[config.mk]
export PLATFORM = asap7
export DESIGN_NAME = alu_sequencer_flat
export DESIGN_NICKNAME = d
export VERILOG_FILES = /design/src/rtl/alu_sequencer_if.sv /design/src/rtl/alu_sequencer.sv /design/src/flat_wrapper.sv
export SDC_FILE = /design/constraint.sdc
export NUM_CORES = 1
export LEC_CHECK = 0
export ABC_AREA = 1
export BUFFER_PORTS_ARGS = -buffer_cell BUFx2_ASAP7_75t_R
export CAP_MARGIN = 20
export CORE_MARGIN = 1.2
export CORE_UTILIZATION = 50
export CORNER = WC
export CTS_CLUSTER_SIZE = 20
export DETAILED_ROUTE_END_ITERATION = 12
export GPL_TIMING_DRIVEN = 0
export PLACE_DENSITY_LB_ADDON = 0.15
export SLEW_MARGIN = 0
export SYNTH_ARGS = -nofsm -noshare
export SYNTH_HDL_FRONTEND = slang
export SYNTH_SLANG_ARGS = --single-unit
[constraint.sdc]
# times in ps, capacitances in fF
create_clock -name ph1 -period 545 [get_ports ph1]
set_input_delay 109 -clock ph1 [delete_from_list [all_inputs] [get_ports ph1]]
set_output_delay 109 -clock ph1 [all_outputs]
set_load 0.5 [all_outputs]
[src/rtl/alu_sequencer_if.sv]
// Bundle of request, ALU-drive, ALU-return and response signals for the ALU sequencer.
// The sequencer connects through the slave modport; its environment uses master.
interface alu_sequencer_if;
  logic       req_valid;
  logic       req_ready;
  logic [3:0] req_fn;
  logic [7:0] req_acc;
  logic [7:0] req_mem;
  logic       d_flag;

  logic [7:0] alu_a;
  logic [7:0] alu_b;
  logic [3:0] alu_op;
  logic [9:0] alu_tristate_controls;
  logic [9:0] alu_tristate_controls_b;
  logic       alu_c_in;
  logic       alu_bcd;

  logic [7:0] alu_y;
  logic       alu_zero;
  logic       alu_negative;
  logic       alu_overflow;
  logic       alu_c_out;

  logic       rsp_valid;
  logic       rsp_ready;
  logic [7:0] rsp_y;
  logic       p_n;
  logic       p_v;
  logic       p_z;
  logic       p_c;

  modport slave (
    input  req_valid, req_fn, req_acc, req_mem, d_flag,
    output req_ready,
    output alu_a, alu_b, alu_op, alu_tristate_controls, alu_tristate_controls_b,
    output alu_c_in, alu_bcd,
    input  alu_y, alu_zero, alu_negative, alu_overflow, alu_c_out,
    output rsp_valid, rsp_y, p_n, p_v, p_z, p_c,
    input  rsp_ready
  );

  modport master (
    output req_valid, req_fn, req_acc, req_mem, d_flag,
    input  req_ready,
    input  alu_a, alu_b, alu_op, alu_tristate_controls, alu_tristate_controls_b,
    input  alu_c_in, alu_bcd,
    output alu_y, alu_zero, alu_negative, alu_overflow, alu_c_out,
    input  rsp_valid, rsp_y, p_n, p_v, p_z, p_c,
    output rsp_ready
  );
endinterface

[src/rtl/alu_sequencer.sv]
// Sequences one 6502-style ALU operation per request over an external ALU,
// with an optional second pass that applies the BCD correction for ADC/SBC.
module alu_sequencer (
  input logic            ph1,
  input logic            resetb,
  alu_sequencer_if.slave bus
);

  typedef enum logic [1:0] {IDLE, EXEC, ADJ, RESP} state_t;

  localparam logic [3:0] FN_ADC = 4'd0;
  localparam logic [3:0] FN_SBC = 4'd1;
  localparam logic [3:0] FN_INC = 4'd2;
  localparam logic [3:0] FN_DEC = 4'd3;
  localparam logic [3:0] FN_ASL = 4'd4;
  localparam logic [3:0] FN_LSR = 4'd5;
  localparam logic [3:0] FN_ROL = 4'd6;
  localparam logic [3:0] FN_ROR = 4'd7;
  localparam logic [3:0] FN_ORA = 4'd8;
  localparam logic [3:0] FN_AND = 4'd9;
  localparam logic [3:0] FN_EOR = 4'd10;
  localparam logic [3:0] FN_CMP = 4'd11;
  localparam logic [3:0] FN_BIT = 4'd12;
  localparam logic [3:0] FN_SEC = 4'd13;
  localparam logic [3:0] FN_CLC = 4'd14;

  localparam logic [9:0] TS_ARITH = 10'h200;
  localparam logic [9:0] TS_ROR   = 10'h100;
  localparam logic [9:0] TS_ASL   = 10'h080;
  localparam logic [9:0] TS_ROL   = 10'h040;
  localparam logic [9:0] TS_OR    = 10'h020;
  localparam logic [9:0] TS_AND   = 10'h010;
  localparam logic [9:0] TS_EOR   = 10'h004;

  state_t     state_q;
  logic [3:0] fn_q;
  logic [7:0] acc_q;
  logic [7:0] mem_q;
  logic       dec_q;
  logic [7:0] alu_a_q;
  logic [7:0] alu_b_q;
  logic [3:0] alu_op_q;
  logic [9:0] ctrl_q;
  logic       alu_c_in_q;
  logic       rsp_valid_q;
  logic [7:0] rsp_y_q;
  logic       p_n_q;
  logic       p_v_q;
  logic       p_z_q;
  logic       p_c_q;

  // ALU drive for the EXEC cycle, decoded from the incoming request
  logic [9:0] ctrl_d;
  logic [3:0] alu_op_d;
  logic [7:0] alu_a_d;
  logic [7:0] alu_b_d;
  logic       alu_c_in_d;

  always_comb begin
    ctrl_d     = '0;
    alu_op_d   = '0;
    alu_a_d    = '0;
    alu_b_d    = '0;
    alu_c_in_d = 1'b0;
    case (bus.req_fn)
      FN_ADC, FN_SBC, FN_CMP: begin
        ctrl_d     = TS_ARITH;
        alu_op_d   = (bus.req_fn == FN_ADC) ? 4'd2 : 4'd3;
        alu_a_d    = bus.req_mem;
        alu_b_d    = bus.req_acc;
        alu_c_in_d = (bus.req_fn == FN_CMP) ? 1'b1 : p_c_q;
      end
      FN_INC, FN_DEC: begin
        ctrl_d     = TS_ARITH;
        alu_op_d   = (bus.req_fn == FN_INC) ? 4'd0 : 4'd1;
        alu_a_d    = bus.req_mem;
        alu_c_in_d = 1'b1;
      end
      FN_ASL: begin
        ctrl_d  = TS_ASL;
        alu_a_d = bus.req_mem;
      end
      FN_LSR: begin
        ctrl_d  = TS_ROR;
        alu_a_d = bus.req_mem;
      end
      FN_ROL, FN_ROR: begin
        ctrl_d     = (bus.req_fn == FN_ROL) ? TS_ROL : TS_ROR;
        alu_a_d    = bus.req_mem;
        alu_c_in_d = p_c_q;
      end
      FN_ORA, FN_AND, FN_EOR, FN_BIT: begin
        ctrl_d  = (bus.req_fn == FN_ORA) ? TS_OR :
                  (bus.req_fn == FN_EOR) ? TS_EOR : TS_AND;
        alu_a_d = bus.req_acc;
        alu_b_d = bus.req_mem;
      end
      default: ;
    endcase
  end

  // BCD correction, judged from the pass-1 result and the registered operands
  logic       is_sbc;
  logic       is_arith2;
  logic [4:0] half_add;
  logic [4:0] half_sub;
  logic       lo_fix;
  logic       hi_fix;
  logic [7:0] corr;
  logic       c_final;

  always_comb begin
    is_sbc    = (fn_q == FN_SBC);
    is_arith2 = (fn_q == FN_ADC) || is_sbc;
    half_add  = {1'b0, acc_q[3:0]} + {1'b0, mem_q[3:0]} + {4'd0, alu_c_in_q};
    half_sub  = {1'b0, acc_q[3:0]} + {1'b0, ~mem_q[3:0]} + {4'd0, alu_c_in_q};
    // A missing nibble carry in the ~a+b+c form is a half-borrow
    lo_fix    = is_sbc ? ~half_sub[4] : (half_add[4] | (bus.alu_y[3:0] > 4'd9));
    hi_fix    = is_sbc ? ~bus.alu_c_out : (bus.alu_c_out | (bus.alu_y > 8'h99));
    corr      = {(hi_fix ? 4'h6 : 4'h0), (lo_fix ? 4'h6 : 4'h0)};
    c_final   = (is_sbc || !dec_q) ? bus.alu_c_out : (bus.alu_c_out | hi_fix);
  end

  always_ff @(posedge ph1 or negedge resetb) begin
    if (!resetb) begin
      state_q     <= IDLE;
      fn_q        <= '0;
      acc_q       <= '0;
      mem_q       <= '0;
      dec_q       <= 1'b0;
      alu_a_q     <= '0;
      alu_b_q     <= '0;
      alu_op_q    <= '0;
      ctrl_q      <= '0;
      alu_c_in_q  <= 1'b0;
      rsp_valid_q <= 1'b0;
      rsp_y_q     <= '0;
      p_n_q       <= 1'b0;
      p_v_q       <= 1'b0;
      p_z_q       <= 1'b0;
      p_c_q       <= 1'b0;
    end else begin
      case (state_q)
        IDLE: begin
          if (bus.req_valid) begin
            fn_q       <= bus.req_fn;
            acc_q      <= bus.req_acc;
            mem_q      <= bus.req_mem;
            dec_q      <= bus.d_flag;
            ctrl_q     <= ctrl_d;
            alu_op_q   <= alu_op_d;
            alu_a_q    <= alu_a_d;
            alu_b_q    <= alu_b_d;
            alu_c_in_q <= alu_c_in_d;
            state_q    <= EXEC;
          end
        end

        EXEC: begin
          case (fn_q)
            FN_ADC, FN_SBC: begin
              rsp_y_q <= bus.alu_y;
              p_n_q   <= bus.alu_negative;
              p_v_q   <= bus.alu_overflow;
              p_z_q   <= bus.alu_zero;
              p_c_q   <= c_final;
            end
            FN_INC, FN_DEC, FN_ORA, FN_AND, FN_EOR: begin
              rsp_y_q <= bus.alu_y;
              p_n_q   <= bus.alu_negative;
              p_z_q   <= bus.alu_zero;
            end
            FN_ASL, FN_LSR, FN_ROL, FN_ROR: begin
              rsp_y_q <= bus.alu_y;
              p_n_q   <= bus.alu_negative;
              p_z_q   <= bus.alu_zero;
              p_c_q   <= bus.alu_c_out;
            end
            FN_CMP: begin
              rsp_y_q <= acc_q;
              p_n_q   <= bus.alu_negative;
              p_z_q   <= bus.alu_zero;
              p_c_q   <= bus.alu_c_out;
            end
            FN_BIT: begin
              rsp_y_q <= acc_q;
              p_n_q   <= mem_q[7];
              p_v_q   <= mem_q[6];
              p_z_q   <= bus.alu_zero;
            end
            FN_SEC: begin
              rsp_y_q <= acc_q;
              p_c_q   <= 1'b1;
            end
            FN_CLC: begin
              rsp_y_q <= acc_q;
              p_c_q   <= 1'b0;
            end
            default: rsp_y_q <= acc_q;
          endcase

          if (is_arith2 && dec_q) begin
            // Second pass keeps the arithmetic control and opcode of pass 1
            alu_a_q    <= corr;
            alu_b_q    <= bus.alu_y;
            alu_c_in_q <= is_sbc;
            state_q    <= ADJ;
          end else begin
            ctrl_q      <= '0;
            alu_op_q    <= '0;
            alu_a_q     <= '0;
            alu_b_q     <= '0;
            alu_c_in_q  <= 1'b0;
            rsp_valid_q <= 1'b1;
            state_q     <= RESP;
          end
        end

        ADJ: begin
          rsp_y_q     <= bus.alu_y;
          ctrl_q      <= '0;
          alu_op_q    <= '0;
          alu_a_q     <= '0;
          alu_b_q     <= '0;
          alu_c_in_q  <= 1'b0;
          rsp_valid_q <= 1'b1;
          state_q     <= RESP;
        end

        RESP: begin
          if (bus.rsp_ready) begin
            rsp_valid_q <= 1'b0;
            state_q     <= IDLE;
          end
        end

        default: state_q <= IDLE;
      endcase
    end
  end

  assign bus.req_ready               = (state_q == IDLE);
  assign bus.alu_a                   = alu_a_q;
  assign bus.alu_b                   = alu_b_q;
  assign bus.alu_op                  = alu_op_q;
  assign bus.alu_tristate_controls   = ctrl_q;
  assign bus.alu_tristate_controls_b = ~ctrl_q;
  assign bus.alu_c_in                = alu_c_in_q;
  assign bus.alu_bcd                 = 1'b0;
  assign bus.rsp_valid               = rsp_valid_q;
  assign bus.rsp_y                   = rsp_y_q;
  assign bus.p_n                     = p_n_q;
  assign bus.p_v                     = p_v_q;
  assign bus.p_z                     = p_z_q;
  assign bus.p_c                     = p_c_q;

endmodule

[src/flat_wrapper.sv]
// flat-port wrapper written by rule: the top's interface ports become plain ports
module alu_sequencer_flat 
  (ph1, resetb, bus_req_valid, bus_req_fn, bus_req_acc, bus_req_mem, bus_d_flag, bus_req_ready, bus_alu_a, bus_alu_b, bus_alu_op, bus_alu_tristate_controls, bus_alu_tristate_controls_b, bus_alu_c_in, bus_alu_bcd, bus_alu_y, bus_alu_zero, bus_alu_negative, bus_alu_overflow, bus_alu_c_out, bus_rsp_valid, bus_rsp_y, bus_p_n, bus_p_v, bus_p_z, bus_p_c, bus_rsp_ready);
  alu_sequencer_if bus_i ();
  input logic ph1;
  input logic resetb;
  input wire logic [$bits(bus_i.req_valid)-1:0] bus_req_valid;
  input wire logic [$bits(bus_i.req_fn)-1:0] bus_req_fn;
  input wire logic [$bits(bus_i.req_acc)-1:0] bus_req_acc;
  input wire logic [$bits(bus_i.req_mem)-1:0] bus_req_mem;
  input wire logic [$bits(bus_i.d_flag)-1:0] bus_d_flag;
  output wire logic [$bits(bus_i.req_ready)-1:0] bus_req_ready;
  output wire logic [$bits(bus_i.alu_a)-1:0] bus_alu_a;
  output wire logic [$bits(bus_i.alu_b)-1:0] bus_alu_b;
  output wire logic [$bits(bus_i.alu_op)-1:0] bus_alu_op;
  output wire logic [$bits(bus_i.alu_tristate_controls)-1:0] bus_alu_tristate_controls;
  output wire logic [$bits(bus_i.alu_tristate_controls_b)-1:0] bus_alu_tristate_controls_b;
  output wire logic [$bits(bus_i.alu_c_in)-1:0] bus_alu_c_in;
  output wire logic [$bits(bus_i.alu_bcd)-1:0] bus_alu_bcd;
  input wire logic [$bits(bus_i.alu_y)-1:0] bus_alu_y;
  input wire logic [$bits(bus_i.alu_zero)-1:0] bus_alu_zero;
  input wire logic [$bits(bus_i.alu_negative)-1:0] bus_alu_negative;
  input wire logic [$bits(bus_i.alu_overflow)-1:0] bus_alu_overflow;
  input wire logic [$bits(bus_i.alu_c_out)-1:0] bus_alu_c_out;
  output wire logic [$bits(bus_i.rsp_valid)-1:0] bus_rsp_valid;
  output wire logic [$bits(bus_i.rsp_y)-1:0] bus_rsp_y;
  output wire logic [$bits(bus_i.p_n)-1:0] bus_p_n;
  output wire logic [$bits(bus_i.p_v)-1:0] bus_p_v;
  output wire logic [$bits(bus_i.p_z)-1:0] bus_p_z;
  output wire logic [$bits(bus_i.p_c)-1:0] bus_p_c;
  input wire logic [$bits(bus_i.rsp_ready)-1:0] bus_rsp_ready;
  assign bus_i.req_valid = bus_req_valid;
  assign bus_i.req_fn = bus_req_fn;
  assign bus_i.req_acc = bus_req_acc;
  assign bus_i.req_mem = bus_req_mem;
  assign bus_i.d_flag = bus_d_flag;
  assign bus_req_ready = bus_i.req_ready;
  assign bus_alu_a = bus_i.alu_a;
  assign bus_alu_b = bus_i.alu_b;
  assign bus_alu_op = bus_i.alu_op;
  assign bus_alu_tristate_controls = bus_i.alu_tristate_controls;
  assign bus_alu_tristate_controls_b = bus_i.alu_tristate_controls_b;
  assign bus_alu_c_in = bus_i.alu_c_in;
  assign bus_alu_bcd = bus_i.alu_bcd;
  assign bus_i.alu_y = bus_alu_y;
  assign bus_i.alu_zero = bus_alu_zero;
  assign bus_i.alu_negative = bus_alu_negative;
  assign bus_i.alu_overflow = bus_alu_overflow;
  assign bus_i.alu_c_out = bus_alu_c_out;
  assign bus_rsp_valid = bus_i.rsp_valid;
  assign bus_rsp_y = bus_i.rsp_y;
  assign bus_p_n = bus_i.p_n;
  assign bus_p_v = bus_i.p_v;
  assign bus_p_z = bus_i.p_z;
  assign bus_p_c = bus_i.p_c;
  assign bus_i.rsp_ready = bus_rsp_ready;
  alu_sequencer u_core (.ph1(ph1), .resetb(resetb), .bus(bus_i));
endmodule
==> run_summary.xml, run 1 <==
<?xml version="1.0" encoding="UTF-8"?>
<metrics>
  <group name="worst_setup_path">
    <metric name="worst-path-max-fanout" unit="">10</metric>
    <metric name="worstSetupEndpointType" unit="">output port</metric>
    <metric name="worstSetupStartpointType" unit="">flop</metric>
    <metric name="cpMaxStageDelayCell" unit="">DFFASRHQNx1</metric>
    <metric name="cell_family_contributing_the_most_delay_on_the_critical_path" unit="">flip-flops</metric>
    <metric name="timing_worst_setup_path_type" unit="">flop to output port</metric>
    <metric name="worst_ep_required_time" unit="ps">436</metric>
    <metric name="timing.critical_path.cells" unit="">AND2x2 &gt; BUFx2 &gt; BUFx2</metric>
    <metric name="arrival" unit="ps">358</metric>
    <metric name="timing.critical_path.mode_cell" unit="">BUFx2</metric>
    <metric name="worst_path_largest_cell_delay" unit="ps">129</metric>
    <metric name="cp.buffers_inverters" unit="">2</metric>
  </group>
  <group name="synth">
    <metric name="netlist_instances" unit="">437</metric>
    <metric name="synthFlopType" unit="">DFFASRHQNx1</metric>
    <metric name="synth.cell_area" unit="um2">56.2</metric>
    <metric name="yosys_warnings" unit="">1</metric>
    <metric name="synth.yosys.seq_area_share" unit="%">40.5</metric>
    <metric name="postSynthRegisterBits" unit="">60</metric>
    <metric name="netlist.top_cell.by_area" unit="">DFFASRHQNx1</metric>
    <metric name="post-synth-top-area-fraction" unit="%">40.5</metric>
    <metric name="synth_async_reset_ratio" unit="%">100</metric>
    <metric name="synth_area_leaders" unit="">DFFASRHQNx1 40%, NOR2x1 9.7%, AO21x1 5.9%</metric>
    <metric name="avgSynthCellArea" unit="um2">0.129</metric>
    <metric name="synth_cell_types" unit="">33</metric>
  </group>
  <group name="power">
    <metric name="static-leakage-power" unit="nW">665</metric>
    <metric name="power_density" unit="nW/um2">10200</metric>
    <metric name="worst_ir_drop_vdd" unit="mV">4.93</metric>
    <metric name="finalPower" unit="mW">0.713</metric>
  </group>
  <group name="global_route">
    <metric name="global_route_wire_length_before_repair" unit="mm">1.96</metric>
    <metric name="grt.overflow.total" unit="">0</metric>
    <metric name="grtUsageTotal" unit="%">9.22</metric>
    <metric name="grt_pass1_vias" unit="">4015</metric>
    <metric name="maximum_number_of_pins_on_one_net_before_global_route_repair" unit="">26</metric>
  </group>
  <group name="cells_and_area">
    <metric name="layout.cell_area.non_filler" unit="um2">69.6</metric>
    <metric name="nNetsFinal" unit="">637</metric>
    <metric name="syn_to_final_growth" unit="%">23.9</metric>
    <metric name="n_antenna_cell" unit="">0</metric>
    <metric name="fraction_of_final_layout_cells_with_drive_strength_greater_than_1" unit="%">28.6</metric>
  </group>
  <group name="detailed_routing">
    <metric name="routed-via-count" unit="">4237</metric>
    <metric name="detail_route.wirelength" unit="mm">1.23</metric>
    <metric name="drt_iter0_drc" unit="">75</metric>
    <metric name="ant_nets" unit="">0</metric>
    <metric name="detail_route.first_pass.iterations" unit="">4</metric>
    <metric name="route.detailed.drc" unit="">0</metric>
    <metric name="post_drt_via_cell_ratio" unit="">6.23</metric>
    <metric name="avgRoutedWirePerCell" unit="um">1.81</metric>
  </group>
  <group name="floorplan">
    <metric name="initial_core_util" unit="%">52.0</metric>
    <metric name="std_cell_rows" unit="">38</metric>
    <metric name="io_pins" unit="">93</metric>
    <metric name="fp.dieH" unit="um">13.0</metric>
    <metric name="core-area" unit="um2">108</metric>
    <metric name="dieWidth" unit="um">13.0</metric>
    <metric name="dieArea" unit="um2">169</metric>
  </group>
  <group name="job">
    <metric name="cap_violations" unit="">0</metric>
  </group>
  <group name="sta">
    <metric name="finalSetupViolCount" unit="">0</metric>
    <metric name="relSlewSlack" unit="%">70.1</metric>
    <metric name="slew_worst_pin" unit="ps">95.8</metric>
    <metric name="setup_tns" unit="ps">0</metric>
    <metric name="period_needed" unit="ps">467</metric>
    <metric name="fin_skew" unit="ps">7.82</metric>
    <metric name="fin_crit_sh" unit="%">85.7</metric>
    <metric name="max_freq" unit="MHz">2140</metric>
    <metric name="rsz_0062_raised_after_global_routing" unit="">no</metric>
    <metric name="report.final.hold_viol_count" unit="">0</metric>
    <metric name="finalMaxSlewViolations" unit="">0</metric>
  </group>
  <group name="placed_design">
    <metric name="detailed_place_hpwl" unit="um">999</metric>
    <metric name="portBuffers" unit="">82</metric>
    <metric name="post_place_instance_area" unit="um2">67.9</metric>
    <metric name="gp_routability_congestion" unit="">0.581</metric>
  </group>
  <group name="clock_network">
    <metric name="cts-buffers-inserted" unit="">9</metric>
    <metric name="tritoncts_num_sinks" unit="">60</metric>
    <metric name="tritoncts" unit="">built</metric>
    <metric name="path_clk_slew" unit="ps">46</metric>
    <metric name="cts-root-buf" unit="">BUFx2</metric>
    <metric name="worstSkewPairLatency" unit="ps">93</metric>
    <metric name="max-clock-path-buffers" unit="">2</metric>
    <metric name="cts.repair_timing.setup_buffer_count" unit="">0</metric>
    <metric name="cts.htree.levels" unit="">3</metric>
  </group>
  <group name="hold_path">
    <metric name="min-delay-path-class" unit="">primary input to asynchronous set/reset pin</metric>
  </group>
  <group name="status">
    <metric name="run_status" unit="">complete, no violations</metric>
  </group>
</metrics>
through the flow:
| stage | setup WS [ps] | hold slack, ps | util [%] | instances |
|---|---|---|---|---|
| after floorplan | 144 | 80.7 | - | 504 |
| after global placement | 90.4 | 84.0 | 62.3 | 662 |
| after detailed placement | 86.9 | 86.1 | 62.9 | 664 |
| after CTS | 74.6 | 4.40 | 64.4 | 679 |
| after global routing | 60.2 | 20.1 | 64.4 | 680 |
| final | 78.0 | 30.7 | 64.4 | 680 |
repair_timing:
action                                 in CTS  in global routing
endpoints found under the hold margin       0                  6
resized for setup                           0                  0
hold buffers                                0                  1
cells by family after synthesis:
family / synth area share, %
AO/OA/AOI/OAI: 21.2
buffers and inverters: 10.5
other: 0.156
flip-flops: 40.5
AND/OR/NAND/NOR: 26.3
XOR/XNOR: 1.43
power by group:
part	total [mW]	internal, mW	switching (mW)
combinational	0.436	0.191	0.245
sequential	0.203	0.167	0.0362
clock	0.0740	0.0395	0.0346
cell usage after synthesis (4+ instances only):
cell type / n
NOR2x2: 11
INVx1: 75
AO221x1: 4
DFFASRHQNx1: 60
BUFx3: 5
AND3x1: 13
AND4x1: 5
AOI21x1: 25
NOR2x1: 62
OA21x2: 8
XNOR2x2: 4
AO21x2: 7
BUFx6f: 4
NAND2x2: 4
OR3x1: 8
BUFx2: 16
AO21x1: 38
NAND2x1: 37
AND2x2: 6
OAI21x1: 28
final timing paths:
kind,start,endpoint,slack (ps),cells after the start
min in group ph1,bus_d_flag,u_core.dec_q$_DFFE_PN0P_,38,2
max in group asynchronous,resetb,u_core.bus.alu_tristate_controls[9]$_DFFE_PN0P_,414,3
hold / removal,resetb,u_core.bus.rsp_y[2]$_DFFE_PN0P_,31,2
setup reg to reg,u_core.fn_q[0]$_DFFE_PN0P_,u_core.bus.rsp_y[4]$_DFFE_PN0P_,92,8
setup / recovery,u_core.state_q[1]$_DFFE_PN0P_,bus_req_ready,78,3
hold reg to reg,u_core.bus.rsp_valid$_DFFE_PN0P_,u_core.bus.rsp_valid$_DFFE_PN0P_,86,1
worst register-to-register path, stage delays in order (launching register included):
cell and delay, ps:
DFFASRHQNx1 120, INVx1 50, NAND2x1 37, AO21x1 39, BUFx3 43, BUFx3 55
NOR2x1 23, AO21x1 40, AOI21x1 19
metal layers:
| layer | global-route usage (%) | wire length, um | share of wire (%) | up-vias |
|---|---|---|---|---|
| M5 | 3.80 | 57 | 4.6 | 0 |
| M7 | 0 | 0 | 0 | - |
| M2 | 21.0 | 457 | 37 | 2244 |
| M3 | 17.8 | 582 | 47 | 307 |
| M6 | 0 | 0 | 0 | 0 |
| M4 | 2.76 | 133 | 11 | 57 |
| M1 | - | - | - | 1629 |
placed cells by master, fill, tap and decap left out:
| cell type | n |
|---|---|
| AND2x2 | 6 |
| AND3x1 | 13 |
| AND3x4 | 1 |
| AND4x1 | 5 |
| AO21x1 | 38 |
| AO21x2 | 7 |
| AO221x1 | 4 |
| AOI21x1 | 25 |
| AOI22x1 | 1 |
| BUFx10 | 1 |
| BUFx12f | 2 |
| BUFx16f | 1 |
| BUFx2 | 108 |
| BUFx3 | 6 |
| BUFx6f | 4 |
| BUFx8 | 4 |
| DFFASRHQNx1 | 60 |
| INVx1 | 75 |
| INVx2 | 1 |
| INVx4 | 1 |
| NAND2x1 | 37 |
| NAND2x2 | 4 |
| NOR2x1 | 62 |
| NOR2x2 | 11 |
| NOR3x1 | 1 |
| OA21x2 | 8 |
| OAI21x1 | 28 |
| OAI22x1 | 1 |
| OR2x2 | 3 |
| OR3x1 | 8 |
| OR4x1 | 3 |
| OR5x1 | 1 |
| TIEHIx1 | 63 |
| TIELOx1 | 6 |
| XNOR2x2 | 4 |
| XOR2x2 | 1 |
flip-flops by register name (all words and copies together) (netlist names):
name / count
u_core.bus.p_v: 1
u_core.bus.p_n: 1
u_core.bus.alu_c_in: 1
u_core.bus.p_c: 1
u_core.dec_q: 1
u_core.bus.rsp_y: 8
u_core.bus.p_z: 1
u_core.bus.alu_a: 8
u_core.bus.rsp_valid: 1
u_core.acc_q: 8
u_core.bus.alu_op: 2
u_core.state_q: 2
u_core.bus.alu_b: 8
u_core.mem_q: 6
u_core.bus.alu_tristate_controls: 7
u_core.fn_q: 4
area by class of cell:
type / count / area (um2)
multi-input combinational: 272 / 27.5
tie: 69 / 3.02
clock buffer: 15 / 1.63
buffer: 26 / 2.45
inverter: 77 / 3.43
sequential: 60 / 22.7
timing repair buffer: 85 / 6.65
fill: 661 / 38.4
tap: 76 / 2.22
No activity file was read; power rests on OpenSTA's default activity.
==> run 2, diff against run 1 <==
--- a/config.mk
+++ b/config.mk
@@ -13,7 +13,6 @@
 export CORNER = WC
 export CTS_CLUSTER_SIZE = 20
 export DETAILED_ROUTE_END_ITERATION = 12
-export GPL_TIMING_DRIVEN = 0
 export PLACE_DENSITY_LB_ADDON = 0.15
 export SLEW_MARGIN = 0
 export SYNTH_ARGS = -nofsm -noshare
==> constraint.sdc (replaced) <==
# times in ps, capacitances in fF
create_clock -name ph1 -period 545 [get_ports ph1]
set_input_delay 54.5 -clock ph1 [delete_from_list [all_inputs] [get_ports ph1]]
set_output_delay 54.5 -clock ph1 [all_outputs]
set_load 0.5 [all_outputs]
==> run_summary.xml, run 2 (synthesized netlist as in run 1, its figures left out) <==
<?xml version="1.0" encoding="UTF-8"?>
<metrics>
  <group name="worst_setup_path">
    <metric name="timing.critical_path.cells" unit="">NAND2x1 &gt; NOR2x1 &gt; AND2x2 &gt; NAND2x2 &gt; INVx1 &gt; OAI21x1 &gt; AOI21x1</metric>
    <metric name="cp.buffers_inverters" unit="">1</metric>
    <metric name="worstSetupEndpointType" unit="">flop</metric>
    <metric name="cpMaxStageDelayCell" unit="">DFFASRHQNx1</metric>
    <metric name="worstSetupStartpointType" unit="">flop</metric>
    <metric name="cell_family_contributing_the_most_delay_on_the_critical_path" unit="">simple AND/OR/NAND/NOR gates</metric>
    <metric name="timing_worst_setup_path_type" unit="">flop to flop</metric>
    <metric name="worst_ep_required_time" unit="ps">607</metric>
    <metric name="arrival" unit="ps">526</metric>
    <metric name="worst-path-max-fanout" unit="">11</metric>
    <metric name="worst_path_largest_cell_delay" unit="ps">126</metric>
  </group>
  <group name="clock_network">
    <metric name="cts.htree.levels" unit="">3</metric>
    <metric name="max-clock-path-buffers" unit="">2</metric>
    <metric name="worstSkewPairLatency" unit="ps">93</metric>
    <metric name="cts.repair_timing.setup_buffer_count" unit="">0</metric>
    <metric name="path_clk_slew" unit="ps">46</metric>
    <metric name="cts-buffers-inserted" unit="">9</metric>
    <metric name="tritoncts_num_sinks" unit="">60</metric>
    <metric name="cts-root-buf" unit="">BUFx2</metric>
    <metric name="tritoncts" unit="">built</metric>
  </group>
  <group name="floorplan">
    <metric name="core-area" unit="um2">108</metric>
    <metric name="io_pins" unit="">93</metric>
    <metric name="std_cell_rows" unit="">38</metric>
    <metric name="fp.dieH" unit="um">13.0</metric>
    <metric name="initial_core_util" unit="%">52.0</metric>
    <metric name="dieWidth" unit="um">13.0</metric>
    <metric name="dieArea" unit="um2">169</metric>
  </group>
  <group name="sta">
    <metric name="rsz_0062_raised_after_global_routing" unit="">no</metric>
    <metric name="relSlewSlack" unit="%">25.9</metric>
    <metric name="finalSetupViolCount" unit="">0</metric>
    <metric name="period_needed" unit="ps">464</metric>
    <metric name="finalMaxSlewViolations" unit="">0</metric>
    <metric name="setup_tns" unit="ps">0</metric>
    <metric name="fin_crit_sh" unit="%">85.2</metric>
    <metric name="max_freq" unit="MHz">2150</metric>
    <metric name="report.final.hold_viol_count" unit="">0</metric>
    <metric name="slew_worst_pin" unit="ps">237</metric>
    <metric name="fin_skew" unit="ps">8.18</metric>
  </group>
  <group name="job">
    <metric name="cap_violations" unit="">0</metric>
  </group>
  <group name="detailed_routing">
    <metric name="detail_route.wirelength" unit="mm">1.20</metric>
    <metric name="drt_iter0_drc" unit="">103</metric>
    <metric name="avgRoutedWirePerCell" unit="um">1.75</metric>
    <metric name="detail_route.first_pass.iterations" unit="">4</metric>
    <metric name="ant_nets" unit="">0</metric>
    <metric name="post_drt_via_cell_ratio" unit="">6.23</metric>
    <metric name="route.detailed.drc" unit="">0</metric>
    <metric name="routed-via-count" unit="">4255</metric>
  </group>
  <group name="cells_and_area">
    <metric name="syn_to_final_growth" unit="%">22.4</metric>
    <metric name="nNetsFinal" unit="">640</metric>
    <metric name="n_antenna_cell" unit="">0</metric>
    <metric name="finalCoreUtilization" unit="%">63.7</metric>
    <metric name="fraction_of_final_layout_cells_with_drive_strength_greater_than_1" unit="%">29.0</metric>
    <metric name="mostFrequentLayoutCells" unit="">122 x BUFx2, 75 x INVx1, 63 x TIEHIx1</metric>
    <metric name="fill_cells" unit="">627</metric>
    <metric name="commonest_non_fill_non_tap_cell_in_the_layout" unit="">BUFx2</metric>
  </group>
  <group name="global_route">
    <metric name="grt_pass1_vias" unit="">3999</metric>
    <metric name="global_route_wire_length_before_repair" unit="mm">1.89</metric>
    <metric name="grt.overflow.total" unit="">0</metric>
    <metric name="grtUsageTotal" unit="%">8.78</metric>
    <metric name="maximum_number_of_pins_on_one_net_before_global_route_repair" unit="">51</metric>
  </group>
  <group name="power">
    <metric name="static-leakage-power" unit="nW">626</metric>
    <metric name="worst_ir_drop_vdd" unit="mV">4.11</metric>
    <metric name="power_density" unit="nW/um2">10000</metric>
  </group>
  <group name="placed_design">
    <metric name="gp_routability_congestion" unit="">0.575</metric>
    <metric name="portBuffers" unit="">83</metric>
    <metric name="detailed_place_hpwl" unit="um">940</metric>
  </group>
  <group name="hold_path">
    <metric name="min-delay-path-class" unit="">primary input to flop</metric>
  </group>
  <group name="status">
    <metric name="run_status" unit="">complete, no violations</metric>
  </group>
</metrics>
## run 2: cell count changes in the layout (fill, tap and decap cells not counted)
cell / before / now
BUFx3: 6 / 3
BUFx12f: 2 / 0
BUFx8: 4 / 2
BUFx6f: 4 / 0
BUFx2: 108 / 122
BUFx16f: 1 / 0
BUFx10: 1 / 2
## run 2: area by class of cell
class / instances / area [um2] / share of cell area (%)
inverters: 77 / 3.43 / 4.98
multi-input cells: 272 / 27.5 / 39.9
well taps: 76 / 2.22 / 3.22
flip-flops and latches: 60 / 22.7 / 33.1
tie cells: 69 / 3.02 / 4.39
repair buffers: 114 / 8.35 / 12.1
clock buffers: 15 / 1.56 / 2.27
## run 2: timing repair
action                    in CTS  in global routing
gates resized for setup        0                  0
hold endpoints to repair      42                  4
hold buffers                  20                  4
## run 2: per-layer routing
metal	share of wire, %	global-route usage [%]	routed length [um]	vias to the layer above
M1	-	-	-	1635
M3	47	17.1	559	282
M5	5.0	3.68	60	0
M2	37	19.6	445	2273
M7	0	0	0	-
M4	11	2.76	133	65
M6	0	0	0	0
## run 2: worst reg2reg max path, delay by kind of cell (launching register included)
| family | cells | stage delay (ps) |
|---|---|---|
| and+or+nand+nor | 4 | 133 |
| buffers and inverters | 1 | 96 |
| DFF | 1 | 126 |
| AOI/OAI and AO/OA | 2 | 79 |
## run 2: through the flow
| step | std cells | total power, mW | setup slack [ps] | instance area [um2] | hold WS [ps] |
|---|---|---|---|---|---|
| floorplan | 504 | 0.559 | 144 | 59.1 | 26.3 |
| global placement | 644 | 0.614 | 97.7 | 65.5 | 90.7 |
| detailed placement | 644 | 0.620 | 87.4 | 65.5 | 90.4 |
| CTS | 679 | 0.693 | 80.6 | 68.5 | 0.321 |
| global route | 683 | 0.722 | 60.9 | 68.8 | 0.0478 |
| finish | 683 | 0.690 | 80.6 | 68.8 | 4.71 |
## run 2: power by group
part / switching (mW) / internal (mW) / total, mW
combinational: 0.238 / 0.175 / 0.413
clock: 0.0349 / 0.0372 / 0.0722
sequential: 0.0370 / 0.167 / 0.204
total: 0.310 / 0.379 / 0.690
## run 2: worst paths after layout
check | from | to | slack [ps] | depth (start not counted)
worst max-delay path | u_core.fn_q[3]$_DFFE_PN0P_ | u_core.bus.alu_a[1]$_DFFE_PN0P_ | 81 | 7
worst min-delay path | bus_req_acc[3] | u_core.bus.alu_b[3]$_DFFE_PN0P_ | 5 | 4
worst max register to register | u_core.fn_q[3]$_DFFE_PN0P_ | u_core.bus.alu_a[1]$_DFFE_PN0P_ | 81 | 7
worst min register to register | u_core.bus.rsp_valid$_DFFE_PN0P_ | u_core.bus.rsp_valid$_DFFE_PN0P_ | 91 | 1
max in group asynchronous | resetb | u_core.mem_q[0]$_DFFE_PN0P_ | 363 | 3
min in group asynchronous | resetb | u_core.bus.rsp_y[5]$_DFFE_PN0P_ | 18 | 2
==> run 3, diff against run 2 <==
--- a/config.mk
+++ b/config.mk
@@ -13,8 +13,8 @@
 export CORNER = WC
 export CTS_CLUSTER_SIZE = 20
 export DETAILED_ROUTE_END_ITERATION = 12
-export PLACE_DENSITY_LB_ADDON = 0.15
-export SLEW_MARGIN = 0
+export PLACE_DENSITY = 0.8
+export SLEW_MARGIN = 20
 export SYNTH_ARGS = -nofsm -noshare
 export SYNTH_HDL_FRONTEND = slang
 export SYNTH_SLANG_ARGS = --single-unit
==> run_summary.xml, run 3 (synthesized netlist as in run 1, its figures left out) <==
<?xml version="1.0" encoding="UTF-8"?>
<metrics>
  <group name="detailed_routing">
    <metric name="avgRoutedWirePerCell" unit="um">1.73</metric>
    <metric name="drt_iter0_drc" unit="">111</metric>
    <metric name="top_layer_used" unit="">M5</metric>
    <metric name="ant_nets" unit="">0</metric>
    <metric name="routed-via-count" unit="">4299</metric>
    <metric name="detail_route.first_pass.iterations" unit="">4</metric>
    <metric name="m3_length" unit="um">555</metric>
    <metric name="detail_route.wirelength" unit="mm">1.19</metric>
    <metric name="wl_m4" unit="um">150</metric>
    <metric name="post_drt_via_cell_ratio" unit="">6.24</metric>
    <metric name="route.layer.m2.wl" unit="um">433</metric>
    <metric name="route.detailed.drc" unit="">0</metric>
  </group>
  <group name="sta">
    <metric name="fin_crit_sh" unit="%">89.0</metric>
    <metric name="finalSetupViolCount" unit="">0</metric>
    <metric name="fin_skew" unit="ps">9.69</metric>
    <metric name="period_needed" unit="ps">485</metric>
    <metric name="report.final.hold_viol_count" unit="">0</metric>
    <metric name="finalWorstSetupSlack" unit="ps">60.0</metric>
    <metric name="slew_worst_pin" unit="ps">202</metric>
    <metric name="rsz_0062_raised_after_global_routing" unit="">no</metric>
    <metric name="max_freq" unit="MHz">2060</metric>
    <metric name="finalMaxSlewViolations" unit="">0</metric>
    <metric name="setup_tns" unit="ps">0</metric>
    <metric name="relSlewSlack" unit="%">36.9</metric>
  </group>
  <group name="power">
    <metric name="power_density" unit="nW/um2">9850</metric>
    <metric name="fraction_of_power_consumed_by_the_clock_network" unit="%">10.0</metric>
    <metric name="switchingPower" unit="mW">0.312</metric>
    <metric name="worst_ir_drop_vdd" unit="mV">3.93</metric>
    <metric name="static-leakage-power" unit="nW">638</metric>
    <metric name="p_int" unit="mW">0.372</metric>
    <metric name="switching_share" unit="%">45.6</metric>
    <metric name="seqPwrFrac" unit="%">30.0</metric>
    <metric name="comb_power_share" unit="%">60.0</metric>
  </group>
  <group name="cells_and_area">
    <metric name="commonest_non_fill_non_tap_cell_in_the_layout" unit="">BUFx2</metric>
    <metric name="fill_cells" unit="">580</metric>
    <metric name="area.sequential" unit="um2">22.7</metric>
    <metric name="mostFrequentLayoutCells" unit="">124 x BUFx2, 75 x INVx1, 63 x TIEHIx1</metric>
    <metric name="multi_input_comb_area" unit="um2">27.5</metric>
    <metric name="n_antenna_cell" unit="">0</metric>
    <metric name="nNetsFinal" unit="">645</metric>
    <metric name="syn_to_final_growth" unit="%">23.7</metric>
    <metric name="fraction_of_final_layout_cells_with_drive_strength_greater_than_1" unit="%">29.7</metric>
    <metric name="layout.cell_area.non_filler" unit="um2">69.5</metric>
  </group>
  <group name="floorplan">
    <metric name="dieWidth" unit="um">13.0</metric>
    <metric name="dieArea" unit="um2">169</metric>
    <metric name="io_pins" unit="">93</metric>
    <metric name="core-area" unit="um2">108</metric>
    <metric name="initial_core_util" unit="%">52.0</metric>
    <metric name="fp.dieH" unit="um">13.0</metric>
    <metric name="std_cell_rows" unit="">38</metric>
  </group>
  <group name="worst_setup_path">
    <metric name="timing.critical_path.cells" unit="">NAND2x1 &gt; NOR2x1 &gt; AND2x2 &gt; NAND2x2 &gt; INVx1 &gt; OAI21x1 &gt; AOI21x1</metric>
    <metric name="worstSetupEndpointType" unit="">flop</metric>
    <metric name="worstSetupStartpointType" unit="">flop</metric>
    <metric name="cpMaxStageDelayCell" unit="">DFFASRHQNx1</metric>
    <metric name="worst_path_largest_cell_delay" unit="ps">128</metric>
    <metric name="worst-path-max-fanout" unit="">11</metric>
    <metric name="cp.buffers_inverters" unit="">1</metric>
    <metric name="timing_worst_setup_path_type" unit="">flop to flop</metric>
    <metric name="cell_family_contributing_the_most_delay_on_the_critical_path" unit="">simple AND/OR/NAND/NOR gates</metric>
    <metric name="worst_ep_required_time" unit="ps">608</metric>
    <metric name="arrival" unit="ps">548</metric>
  </group>
  <group name="clock_network">
    <metric name="tritoncts" unit="">built</metric>
    <metric name="max-clock-path-buffers" unit="">2</metric>
    <metric name="cts-buffers-inserted" unit="">9</metric>
    <metric name="path_clk_slew" unit="ps">50</metric>
    <metric name="cts.htree.levels" unit="">3</metric>
    <metric name="tritoncts_num_sinks" unit="">60</metric>
    <metric name="cts-root-buf" unit="">BUFx2</metric>
    <metric name="cts.repair_timing.setup_buffer_count" unit="">0</metric>
    <metric name="worstSkewPairLatency" unit="ps">96</metric>
    <metric name="postCtsResizedCells" unit="">0</metric>
  </group>
  <group name="placed_design">
    <metric name="portBuffers" unit="">83</metric>
    <metric name="post_place_instance_area" unit="um2">65.4</metric>
    <metric name="detailed_place_hpwl" unit="um">930</metric>
    <metric name="detailedPlace.worstSlack" unit="ps">77.4</metric>
    <metric name="gp_routability_congestion" unit="">0.555</metric>
  </group>
  <group name="global_route">
    <metric name="grt_pass1_vias" unit="">3986</metric>
    <metric name="grt.overflow.total" unit="">0</metric>
    <metric name="global_route_wire_length_before_repair" unit="mm">1.92</metric>
    <metric name="grtUsageTotal" unit="%">8.85</metric>
    <metric name="maximum_number_of_pins_on_one_net_before_global_route_repair" unit="">51</metric>
  </group>
  <group name="status">
    <metric name="run_status" unit="">complete, no violations</metric>
  </group>
  <group name="hold_path">
    <metric name="min-delay-path-class" unit="">primary input to flop</metric>
  </group>
  <group name="job">
    <metric name="cap_violations" unit="">0</metric>
  </group>
</metrics>
-- run 3: stage by stage --
stage | cells | hold WS [ps] | util (%) | power [mW]
floorplan | 504 | 26.3 | - | 0.559
global placement | 643 | 90.8 | 60.6 | 0.609
detailed placement | 643 | 91.1 | 60.6 | 0.616
CTS | 683 | 3.90 | 63.6 | 0.686
global route | 689 | 0.0102 | 64.3 | 0.719
finish | 689 | 7.76 | 64.3 | 0.685
-- run 3: metal layers --
layer  vias to the layer above  GRT usage (%)
M7                           -              0
M1                        1646              -
M6                           0              0
M3                         299           16.9
M5                           0           3.31
M4                          57           2.96
M2                        2297           20.4
-- run 3: layout make-up --
cell class / count / area share, %
Multi-Input combinational cell: 272 / 39.6
Sequential cell: 60 / 32.7
Tie cell: 69 / 4.34
Clock inverter: 3 / 0.315
Tap cell: 76 / 3.19
Inverter: 77 / 4.93
Clock buffer: 13 / 1.85
Timing Repair Buffer: 119 / 13.1
-- run 3: worst paths after layout --
kind | startpoint | slack, ps | cells past startpoint | to
worst max-delay path | u_core.fn_q[3]$_DFFE_PN0P_ | 60 | 7 | u_core.bus.alu_a[1]$_DFFE_PN0P_
worst min-delay path | bus_req_mem[7] | 8 | 5 | u_core.bus.alu_b[7]$_DFFE_PN0P_
worst max register to register | u_core.fn_q[3]$_DFFE_PN0P_ | 60 | 7 | u_core.bus.alu_a[1]$_DFFE_PN0P_
worst min register to register | u_core.bus.rsp_valid$_DFFE_PN0P_ | 95 | 1 | u_core.bus.rsp_valid$_DFFE_PN0P_
max in group asynchronous | resetb | 395 | 6 | u_core.bus.alu_a[7]$_DFFE_PN0P_
min in group asynchronous | resetb | 12 | 4 | u_core.bus.rsp_y[3]$_DFFE_PN0P_
-- run 3: repair_timing --
item	in CTS	in global routing
endpoints found under the setup margin	0	0
endpoints found under the hold margin	73	28
hold buffers	24	4
-- run 3: power by group through the flow --
stage / Clock (mW) / Sequential [mW] / Combinational, mW
final: 0.0685 / 0.205 / 0.411
after global routing: 0.0735 / 0.209 / 0.436
after CTS: 0.0694 / 0.205 / 0.412
after detailed placement: 0 / 0.208 / 0.408
after global placement: 0 / 0.207 / 0.402
after floorplan: 0 / 0.201 / 0.357
-- run 3: worst reg2reg max path, delay by kind of cell (launching register included) --
kind	cells	stage delay, ps
and+or+nand+nor	4	140
DFF	1	128
buffers and inverters	1	101
AOI/OAI and AO/OA	2	84
